File: config.mk
export PLATFORM = ihp-sg13g2
export DESIGN_NAME = soc_nvram_dma
export DESIGN_NICKNAME = d
export VERILOG_FILES = /design/src/rtl/soc_nvram_dma.sv
export SDC_FILE = /design/constraint.sdc
export NUM_CORES = 1
export LEC_CHECK = 0
export ABC_AREA = 1
export ABC_CLOCK_PERIOD_IN_PS = 3050
export BUFFER_PORTS_ARGS = -buffer_cell sg13g2_buf_4
export CAP_MARGIN = 25
export CELL_PAD_IN_SITES_DETAIL_PLACEMENT = 0
export CELL_PAD_IN_SITES_GLOBAL_PLACEMENT = 1
export CORE_UTILIZATION = 42
export DETAILED_ROUTE_END_ITERATION = 6
export HOLD_SLACK_MARGIN = 0.03
export PLACE_DENSITY = 0.91
export REMOVE_ABC_BUFFERS = 1
export SETUP_SLACK_MARGIN = 0.15
export SYNTH_ARGS = -nofsm -noshare
export SYNTH_HDL_FRONTEND = slang
export SYNTH_SLANG_ARGS = --single-unit
File: constraint.sdc
create_clock -name clk -period 3.05 [get_ports clk]
set_clock_uncertainty 0.1 [all_clocks]
set_input_delay 0.915 -clock clk [delete_from_list [all_inputs] [get_ports clk]]
set_output_delay 0.915 -clock clk [all_outputs]
set_load 0.01 [all_outputs]
File: src/rtl/soc_nvram_dma.sv
// soc_nvram_dma: word-copy engine for the system memory port protocol.
// Copies word_count 32-bit words from a source responder (combinational
// read) to a destination responder (write on clock edge), 2 cycles per word.
module soc_nvram_dma #(
    parameter int unsigned DATA_WIDTH  = 32,
    parameter int unsigned COUNT_WIDTH = 16
) (
    input  logic                   clk,
    input  logic                   rst,
    input  logic                   start,
    input  logic [31:0]            src_base,
    input  logic [31:0]            dst_base,
    input  logic [COUNT_WIDTH-1:0] word_count,
    input  logic                   abort,
    output logic [31:0]            src_addr,
    input  logic [DATA_WIDTH-1:0]  src_data,
    output logic                   dst_we,
    output logic [31:0]            dst_addr,
    output logic [DATA_WIDTH-1:0]  dst_data,
    output logic                   busy,
    output logic                   done,
    output logic                   aborted,
    output logic [COUNT_WIDTH-1:0] words_done
);

    typedef enum logic [1:0] {
        S_IDLE,
        S_READ,
        S_WRITE,
        S_DONE
    } state_t;

    state_t                 state_q, state_d;
    logic [31:0]            src_ptr_q, src_ptr_d;
    logic [31:0]            dst_ptr_q, dst_ptr_d;
    logic [COUNT_WIDTH-1:0] remaining_q, remaining_d;
    logic [31:0]            dst_addr_q, dst_addr_d;
    logic [DATA_WIDTH-1:0]  dst_data_q, dst_data_d;
    logic [COUNT_WIDTH-1:0] words_done_q, words_done_d;
    logic                   aborted_q, aborted_d;

    // Byte-offset bits of the bases are forced to zero and never used.
    logic unused_base_lsbs;
    assign unused_base_lsbs = ^{src_base[1:0], dst_base[1:0]};

    // State and datapath registers; reset clears everything.
    always_ff @(posedge clk) begin
        if (rst) begin
            state_q      <= S_IDLE;
            src_ptr_q    <= '0;
            dst_ptr_q    <= '0;
            remaining_q  <= '0;
            dst_addr_q   <= '0;
            dst_data_q   <= '0;
            words_done_q <= '0;
            aborted_q    <= 1'b0;
        end else begin
            state_q      <= state_d;
            src_ptr_q    <= src_ptr_d;
            dst_ptr_q    <= dst_ptr_d;
            remaining_q  <= remaining_d;
            dst_addr_q   <= dst_addr_d;
            dst_data_q   <= dst_data_d;
            words_done_q <= words_done_d;
            aborted_q    <= aborted_d;
        end
    end

    // Next-state and datapath update logic.
    // The destination address/data registers are loaded on the READ->WRITE
    // edge, so they present the write in WRITE and hold it afterwards.
    always_comb begin
        state_d      = state_q;
        src_ptr_d    = src_ptr_q;
        dst_ptr_d    = dst_ptr_q;
        remaining_d  = remaining_q;
        dst_addr_d   = dst_addr_q;
        dst_data_d   = dst_data_q;
        words_done_d = words_done_q;
        aborted_d    = aborted_q;

        case (state_q)
            S_IDLE: begin
                if (start) begin
                    src_ptr_d    = {src_base[31:2], 2'b00};
                    dst_ptr_d    = {dst_base[31:2], 2'b00};
                    remaining_d  = word_count;
                    words_done_d = '0;
                    aborted_d    = 1'b0;
                    state_d      = (word_count != '0) ? S_READ : S_DONE;
                end
            end
            S_READ: begin
                if (abort) begin
                    aborted_d = 1'b1;
                    state_d   = S_DONE;
                end else begin
                    dst_data_d = src_data;
                    dst_addr_d = dst_ptr_q;
                    src_ptr_d  = src_ptr_q + 32'd4;
                    state_d    = S_WRITE;
                end
            end
            S_WRITE: begin
                dst_ptr_d    = dst_ptr_q + 32'd4;
                words_done_d = words_done_q + COUNT_WIDTH'(1);
                remaining_d  = remaining_q - COUNT_WIDTH'(1);
                if (abort) begin
                    aborted_d = 1'b1;
                    state_d   = S_DONE;
                end else if (remaining_q == COUNT_WIDTH'(1)) begin
                    state_d = S_DONE;
                end else begin
                    state_d = S_READ;
                end
            end
            S_DONE: begin
                state_d = S_IDLE;
            end
            default: begin
                state_d = S_IDLE;
            end
        endcase
    end

    assign src_addr   = (state_q == S_READ) ? src_ptr_q : '0;
    assign dst_we     = (state_q == S_WRITE);
    assign dst_addr   = dst_addr_q;
    assign dst_data   = dst_data_q;
    assign busy       = (state_q == S_READ) || (state_q == S_WRITE);
    assign done       = (state_q == S_DONE);
    assign aborted    = aborted_q;
    assign words_done = words_done_q;

endmodule

==> results of run 1 <==
==> what timing repair did <==
item | 4_1_cts | 5_1_grt
setup buffers | 0 | 12
gates resized for setup | 0 | 4
setup endpoints to repair | 0 | 14
==> critical path, cell delays in order, from the launching register on <==
cell,delay (ps)
dfrbpq_1,200
nand2_1,110
nor3_2,130
nand4_1,120
buf_2,110
nor3_2,130
nand4_1,140
buf_2,110
nor3_2,120
nand4_1,200
nor3_2,180
nand4_1,160
buf_2,120
nor3_2,170
nand4_1,190
nand2_1,70
nand3_1,80
nor2_1,80
nor2_1,40
==> report_power, final <==
group / internal [mW] / switching, mW / total [mW]
Clock: 1.56 / 0.700 / 2.26
Combinational: 0.312 / 0.403 / 0.716
Sequential: 3.02 / 0.0819 / 3.10
==> final cells by class <==
cell class / count / area [um^2]
inverter: 139 / 758
fill: 1967 / 14500
clock inverter: 3 / 16.3
multi-input combinational: 691 / 6380
sequential: 157 / 7690
timing repair buffer: 336 / 4080
clock buffer: 49 / 1500
tie: 161 / 1170
==> Yosys cell counts (all sizes together), types with 6 or more instances <==
cell / n
a21o: 16
o21ai: 162
dfrbpq: 157
nor3: 37
nor2b: 13
nand2b: 26
xnor2: 13
nand3: 23
a21oi: 150
buf: 78
a221oi: 28
nand2: 108
nor4: 6
inv: 139
nand4: 15
nor2: 81
==> state kept, by name (all words and copies together) (netlist names) <==
signal / cells
dst_data: 32
dst_ptr_q: 30
remaining_q: 16
src_ptr_q: 30
state_q: 2
words_done: 16
aborted: 1
dst_addr: 30
==> cell families after synthesis <==
group	Yosys count	synth area share
AO/OA/AOI/OAI	359	0.226
flip-flops	157	0.498
other	2	0.000940
XOR/XNOR	13	0.0122
buffers and inverters	217	0.0888
AND/OR/NAND/NOR	319	0.174
==> worst max path at each step <==
stage	start	endpoint
after floorplan	state_q[1]	src_ptr_q[28]
after global placement	dst_ptr_q[2]	dst_ptr_q[28]
after detailed placement	dst_ptr_q[2]	dst_ptr_q[28]
after CTS	dst_ptr_q[2]	dst_ptr_q[28]
after global routing	src_ptr_q[3]	src_ptr_q[31]
final	src_ptr_q[3]	src_ptr_q[31]
==> layout by cell type, fill, tap and decap left out, drive strengths merged, types with 6 or more instances in the layout <==
cell    instances
a21o           16
a21oi         150
a221oi         28
buf           385
dfrbpq        157
inv           142
nand2         108
nand2b         26
nand3          23
nand4          15
nor2           81
nor2b          13
nor3           37
nor4            6
o21ai         162
tiehi         157
xnor2          13
==> stage by stage <==
step	setup TNS (ps)	hold WS [ps]	area (um^2)
after floorplan	-299690	168	16000
after global placement	0	183	20000
after detailed placement	0	189	20000
after CTS	0	193	21500
after global routing	0	208	21600
final	0	198	21600
==> routing by layer <==
layer	share of wire	wire [um]	GRT usage
Metal5	0	0	0
Metal4	0.019	680	0
Metal3	0.44	16000	0.149
Metal2	0.54	19400	0.227
==> summary.txt, run 1 <==
Route
  • Wirelength per Cell: 23.5 um
  • Drt pass-1 iters: 4
  • Via density: 5.41
  • Drt total wl: 36,000 um
  • Detail Route Antenna Nets: 0
  • Vias: 8,313
  • Residual DRC: 0
  • 1st-iter DRT viols: 344

Timing
  • Final worst slack: 349 ps
  • Fin. max-slew vios: 0
  • Max-fanout violation count: 1
  • Fmax: 0.370 GHz
  • Slew @ Worst Pin: 343 ps
  • RSZ-0062 raised after global routing: no
  • Period utilization: 0.886
  • Fin crit period: 2700 ps
  • Final Hold Fails: 0
  • Slew headroom: 0.863
  • Setup-failing EPs final: 0

GRT
  • First-pass GRT wire length: 55,800 um
  • Initial antenna violation count: 0
  • Global route total overflow: 0
  • Largest net degree at the start of global routing: 17
  • Global-route usage over all layers: 0.0921
  • Vias in the first global route: 8,567

Synthesis
  • #FFs+latches synth: 157
  • Syn avg cell area: 14.5 um^2
  • Cell area after synthesis: 15,400 um^2
  • Synth unique cells: 31
  • Cells after synthesis: 1,067
  • Ys flop type: dfrbpq_1
  • Area fraction of the dominant cell type after synthesis: 0.498
  • Post-synth top area cell: dfrbpq_1
  • Seq/Total Area, Yosys: 0.498
  • Synth area leaders: dfrbpq_1 (50%), o21ai_1 (9.5%), a21oi_1 (8.7%), nand2_1 (4.9%), inv_1 (4.9%)
  • Ys Warns: 1

Clocking
  • CTS hold repair buffers: 0
  • CTS clock-pin slew for the worst setup and hold paths: 30 ps
  • # clock sinks: 157
  • Root Buffer: buf_8
  • Latest clock arrival within the worst-skew pair: 370 ps
  • Num CTS Buffers: 49
  • H-tree depth: 5
  • Clock Path Buffers: 3
  • TritonCTS clock tree: built

Worst setup path
  • R2R depth: 18
  • Critical Path RT: 3200 ps
  • Crit path max fanout: 6
  • Worst R2R Setup Slack: 350 ps
  • Setup crit end kind: flip-flop
  • CP startpoint kind: flip-flop
  • Worst R2R End: src_ptr_q[31]
  • R2R Path Start: src_ptr_q[3]
  • Setup Crit Path Kind: flip-flop to flip-flop
  • Arrival @ worst endpoint: 2850 ps

Min path
  • Worst hold stages: 2
  • Hold Path Class: flip-flop to flip-flop
  • Worst hold path startpoint: remaining_q[7]
  • Hold worst-path end: remaining_q[7]

Die
  • Core area: 36,100 um^2
  • Die Y: 227 um
  • Initial Util: 0.428
  • Chip width: 227 um
  • Die Area: 51,400 um^2
  • N_taps: 0
  • IO Pins: 232
  • # rows: 50

Run
  • Maxcap violations: 0

Place
  • Port buffer count: 223
  • Detailed Place HPWL: 28,900 um
  • Placer congestion estimate: 0.520
  • Post-placement worst setup slack: 222 ps
  • Placed Instances: 1,472

Outcome
  • Status: finished, violations left
  • Violated checks: max-fanout violations

Power and ir drop
  • Pwr dens: 281 nW/um^2
  • Total power: 6.07 mW
  • VDD IR-drop max: 7920 uV
  • Leak: 1050 nW

Layout
  • Fraction of layout cells with a size suffix above 1: 0.197
  • Final Util: 0.598
  • Final Non-Filler Cells: 1,536
  • Layout net count: 1,651
  • Area grow syn2layout: 39.9%
  • ANT cells: 0
Power figures use the tool's default switching activity.
==> run 2: changes to the inputs <==
--- a/config.mk
+++ b/config.mk
@@ -14,7 +14,7 @@
 export CORE_UTILIZATION = 42
 export DETAILED_ROUTE_END_ITERATION = 6
 export HOLD_SLACK_MARGIN = 0.03
-export PLACE_DENSITY = 0.91
+export PLACE_DENSITY_LB_ADDON = 0.1
 export REMOVE_ABC_BUFFERS = 1
 export SETUP_SLACK_MARGIN = 0.15
 export SYNTH_ARGS = -nofsm -noshare
==> summary.txt, run 2 (same netlist as run 1, synthesis figures left out) <==
Clocking
  • Clock Path Buffers: 3
  • CTS clock-pin slew for the worst setup and hold paths: 30 ps
  • # clock sinks: 157
  • Latest clock arrival within the worst-skew pair: 370 ps
  • Root Buffer: buf_8
  • TritonCTS clock tree: built
  • H-tree depth: 5
  • Num CTS Buffers: 49
  • CTS hold repair buffers: 0

Worst setup path
  • Critical Path RT: 3200 ps
  • Top delay family on crit path: simple AND/OR/NAND/NOR gates
  • Setup crit end kind: flip-flop
  • Arrival @ worst endpoint: 2870 ps
  • Crit path buf inv count: 3
  • Slowest CP cell: dfrbpq_1
  • Crit path max fanout: 5
  • CP startpoint kind: flip-flop
  • Worst-path cell chain: nand2_1 > nor3_2 > nand4_1 > buf_2 > nor3_2 > nand4_1 > buf_2 > nor3_2 > nand4_1 > nor3_2 > nand4_1 > buf_2 > nor3_2 > nand4_1 > nand2_1 > nand3_1 > nor2_1 > nor2_1
  • Setup Crit Path Kind: flip-flop to flip-flop
  • Max incr delay on CP: 210 ps

Outcome
  • Status: finished, violations left
  • Violated checks: max-fanout violations

Power and ir drop
  • Switching Fraction: 0.196
  • Clock power frac: 0.373
  • Int Power: 4.89 mW
  • Pwr dens: 281 nW/um^2
  • Total power: 6.08 mW
  • Gate power share: 0.117
  • Net Sw Power: 1.19 mW
  • Leak: 1030 nW
  • Register share of total power: 0.509
  • VDD IR-drop max: 7050 uV

Die
  • Chip width: 227 um
  • N_taps: 0
  • Initial Util: 0.428
  • Die Area: 51,400 um^2
  • Die Y: 227 um
  • # rows: 50
  • IO Pins: 232
  • Core area: 36,100 um^2

Route
  • Detail Route Antenna Nets: 0
  • Vias: 8,196
  • Residual DRC: 0
  • 1st-iter DRT viols: 327
  • Drt pass-1 iters: 4
  • Wirelength per Cell: 23.4 um
  • Drt total wl: 36,100 um
  • Via density: 5.32

GRT
  • Largest net degree at the start of global routing: 17
  • Vias in the first global route: 8,589
  • Global route total overflow: 0
  • First-pass GRT wire length: 55,700 um
  • Global-route usage over all layers: 0.0923
  • Initial antenna violation count: 0

Layout
  • Fraction of layout cells with a size suffix above 1: 0.193
  • Area grow syn2layout: 39.9%
  • Largest register FFs: 32
  • Layout net count: 1,655
  • ANT cells: 0
  • Commonest non-fill, non-tap cell in the layout: buf_4
  • FF/Latch Area: 7690 um^2
  • Final Util: 0.599
  • Multi-input logic area: 6370 um^2
  • Fillcell total: 2,073
  • Most frequent cells in the layout: buf_4 (223), o21ai_1 (162), dfrbpq_1 (157), tiehi (157), a21oi_1 (148)

Timing
  • Fin. max-slew vios: 0
  • RSZ-0062 raised after global routing: yes
  • Slew headroom: 0.893
  • Slew @ Worst Pin: 269 ps
  • Fmax: 0.367 GHz
  • Period utilization: 0.894
  • Fin crit period: 2730 ps
  • Setup-failing EPs final: 0
  • Max-fanout violation count: 1
  • Final Hold Fails: 0

Place
  • Placer congestion estimate: 0.508
  • Port buffer count: 223
  • Detailed Place HPWL: 28,900 um

Run
  • Maxcap violations: 0

Min path
  • Hold Path Class: flip-flop to flip-flop
-- run 2: per-stage QoR --
step / setup TNS (ps) / instance area, um^2 / std cells / setup slack, ps / hold slack (ps)
2_1_floorplan: -299690 / 16000 / 1148 / -4300 / 168
3_3_place_gp: 0 / 20000 / 1475 / 243 / 186
3_5_place_dp: 0 / 20000 / 1475 / 196 / 204
4_1_cts: 0 / 21500 / 1527 / 171 / 212
5_1_grt: 0 / 21600 / 1540 / 88.6 / 230
6_report: 0 / 21600 / 1540 / 325 / 209
-- run 2: tightest hold or removal path, stage by stage, from the launching register on --
cell      delay, ps
dfrbpq_1        170
nand2_1          40
a21oi_1          60
-- run 2: layer usage --
metal	GRT usage	vias to the layer above	wire, um
Metal4	0	0	526
Metal3	0.157	79	17000
Metal5	0	-	0
Metal2	0.217	3626	18600
Metal1	-	4491	-
-- run 2: area by class of cell --
cell class | count | share of cell area
Sequential cell | 157 | 0.356
Multi-Input combinational cell | 691 | 0.295
Timing Repair Buffer | 340 | 0.190
Clock buffer | 49 | 0.0696
Tie cell | 161 | 0.0541
Inverter | 139 | 0.0351
Clock inverter | 3 | 0.000756
-- run 2: what timing repair did --
item	in CTS	in global routing
setup buffers	0	13
resized for setup	0	1
setup endpoints to repair	0	14
-- run 2: final timing paths --
check,start,end,slack (ps),cells after the start
setup / recovery,src_ptr_q[3],src_ptr_q[31],320,18
hold / removal,src_ptr_q[14],src_ptr_q[14],210,2
setup reg to reg,src_ptr_q[3],src_ptr_q[31],320,18
hold reg to reg,src_ptr_q[14],src_ptr_q[14],210,2
-- run 2: power by group through the flow --
| stage | clock network [mW] | logic, mW | registers [mW] |
|---|---|---|---|
| after global routing | 2.39 | 0.804 | 3.11 |
| after floorplan | 0 | 0.375 | 3.11 |
| after CTS | 2.31 | 0.718 | 3.10 |
| final | 2.27 | 0.713 | 3.10 |
| after global placement | 0 | 0.706 | 3.12 |
| after detailed placement | 0 | 0.714 | 3.12 |
==> run 3: changes to the inputs <==
--- a/config.mk
+++ b/config.mk
@@ -7,7 +7,7 @@
 export LEC_CHECK = 0
 export ABC_AREA = 1
 export ABC_CLOCK_PERIOD_IN_PS = 3050
-export BUFFER_PORTS_ARGS = -buffer_cell sg13g2_buf_4
+export BUFFER_PORTS_ARGS = -buffer_cell sg13g2_buf_2
 export CAP_MARGIN = 25
 export CELL_PAD_IN_SITES_DETAIL_PLACEMENT = 0
 export CELL_PAD_IN_SITES_GLOBAL_PLACEMENT = 1
==> summary.txt, run 3 (same netlist as run 1, synthesis figures left out) <==
Outcome
  • Status: finished, violations left
  • Violated checks: max-fanout violations

GRT
  • Initial antenna violation count: 0
  • Vias in the first global route: 8,765
  • Largest net degree at the start of global routing: 17
  • Global route total overflow: 0
  • First-pass GRT wire length: 56,000 um
  • Global-route usage over all layers: 0.0926

Clocking
  • H-tree depth: 5
  • CTS hold repair buffers: 0
  • Root Buffer: buf_8
  • Latest clock arrival within the worst-skew pair: 370 ps
  • # clock sinks: 157
  • CTS clock-pin slew for the worst setup and hold paths: 30 ps
  • TritonCTS clock tree: built
  • Num CTS Buffers: 49
  • Clock Path Buffers: 3

Timing
  • Max-fanout violation count: 1
  • Slew @ Worst Pin: 443 ps
  • Period utilization: 0.872
  • Fin crit period: 2660 ps
  • Fin. max-slew vios: 0
  • Final Hold Fails: 0
  • Setup-failing EPs final: 0
  • Final TNS setup: 0 ps
  • Fmax: 0.376 GHz
  • Slew headroom: 0.823
  • RSZ-0062 raised after global routing: no

Worst setup path
  • CP dominant cell by count: nor3_2
  • Setup crit end kind: flip-flop
  • Slowest CP cell: dfrbpq_1
  • R2R depth: 17
  • Arrival @ worst endpoint: 2800 ps
  • Crit path buf inv count: 4
  • Top delay family on crit path: simple AND/OR/NAND/NOR gates
  • Worst-path cell chain: nand2_2 > nor3_2 > nand4_1 > buf_2 > nor3_2 > nand4_1 > nor3_2 > nand4_1 > nor3_2 > nand4_1 > buf_4 > nor3_2 > buf_1 > buf_1 > nand3_1 > and3_1 > a21oi_1
  • CP startpoint kind: flip-flop
  • Worst R2R End: src_ptr_q[27]
  • Crit path max fanout: 5
  • Setup Crit Path Kind: flip-flop to flip-flop
  • Critical Path RT: 3190 ps
  • Max incr delay on CP: 210 ps
  • Worst R2R Setup Slack: 390 ps
  • R2R Path Start: src_ptr_q[3]

Min path
  • Hold worst-path end: remaining_q[7]
  • Worst hold stages: 2
  • Worst hold path startpoint: remaining_q[7]
  • Hold Path Class: flip-flop to flip-flop

Power and ir drop
  • Register share of total power: 0.515
  • Net Sw Power: 1.19 mW
  • Leak: 1060 nW
  • Pwr dens: 294 nW/um^2
  • Gate power share: 0.108
  • VDD IR-drop max: 9770 uV
  • Switching Fraction: 0.198
  • Clock power frac: 0.377
  • Int Power: 4.82 mW

Layout
  • Fraction of layout cells with a size suffix above 1: 0.192
  • Area grow syn2layout: 32.6%
  • Layout net count: 1,665
  • Largest register FFs: 32
  • Commonest non-fill, non-tap cell in the layout: buf_2
  • ANT cells: 0
  • Final Non-Filler Cells: 1,550
  • Most frequent cells in the layout: buf_2 (228), o21ai_1 (162), dfrbpq_1 (157), tiehi (157), a21oi_1 (148)

Die
  • Chip width: 227 um
  • Die Y: 227 um
  • Die Area: 51,400 um^2
  • Core area: 36,100 um^2
  • IO Pins: 232
  • # rows: 50
  • N_taps: 0
  • Initial Util: 0.428

Place
  • Port buffer count: 223
  • Placer congestion estimate: 0.515
  • Placed Instances: 1,472
  • Detailed Place HPWL: 28,700 um

Route
  • Detail Route Antenna Nets: 0
  • 1st-iter DRT viols: 389
  • Via density: 5.37
  • Drt pass-1 iters: 4
  • Drt total wl: 36,300 um
  • Wirelength per Cell: 23.4 um
  • Residual DRC: 0
  • Vias: 8,327

Run
  • Maxcap violations: 0
-- run 3: changes by cell type in the layout (fill, tap and decap cells not counted), sizes merged --
cell and change:
buf +10
-- run 3: metal layers --
| layer | global-route usage | routed length [um] | up-vias | part of all wire |
|---|---|---|---|---|
| Metal1 | - | - | 4508 | - |
| Metal2 | 0.215 | 18800 | 3729 | 0.52 |
| Metal3 | 0.160 | 17200 | 87 | 0.47 |
| Metal4 | 0 | 362 | 3 | 0.010 |
| Metal5 | 0 | 7 | - | 0.00019 |
-- run 3: repair_timing --
item / 4_1_cts / 5_1_grt
hold endpoints to repair: 0 / 0
setup buffers: 0 / 26
setup endpoints to repair: 0 / 25
gates resized for setup: 0 / 3
-- run 3: stage by stage --
stage	util	power, mW	setup WS [ps]	hold WS (ps)	area [um^2]
floorplan	-	3.49	-4300	168	16000
global placement	0.519	3.76	240	185	18700
detailed placement	0.519	3.76	180	189	18700
CTS	0.561	6.05	165	195	20300
global route	0.567	6.26	119	223	20500
finish	0.567	6.01	391	196	20500
-- run 3: layout make-up --
type	count	area (um^2)
Clock buffer	49	1500
Sequential cell	157	7690
Multi-Input combinational cell	691	6380
Fill cell	2139	15600
Clock inverter	3	16.3
Tie cell	161	1170
Timing Repair Buffer	350	2960
Inverter	139	758
-- run 3: tightest hold or removal path, cell delays in order, from the launching register on --
cell and delay, ps:
dfrbpq_1 180, a21oi_1 50, nor3_1 40
-- run 3: power groups by stage --
| stage | combinational (mW) | sequential (mW) | clock, mW |
|---|---|---|---|
| after detailed placement | 0.646 | 3.12 | 0 |
| after global routing | 0.739 | 3.11 | 2.41 |
| after floorplan | 0.375 | 3.11 | 0 |
| final | 0.648 | 3.10 | 2.27 |
| after CTS | 0.649 | 3.10 | 2.30 |
| after global placement | 0.644 | 3.12 | 0 |
-- run 3: how the worst max path moves through the flow --
stage,endpoint,cells after the start,start
after floorplan,src_ptr_q[28],9,state_q[1]
after global placement,src_ptr_q[30],15,src_ptr_q[3]
after detailed placement,src_ptr_q[30],15,src_ptr_q[3]
after CTS,src_ptr_q[30],15,src_ptr_q[3]
after global routing,src_ptr_q[30],18,src_ptr_q[3]
final,src_ptr_q[27],17,src_ptr_q[3]
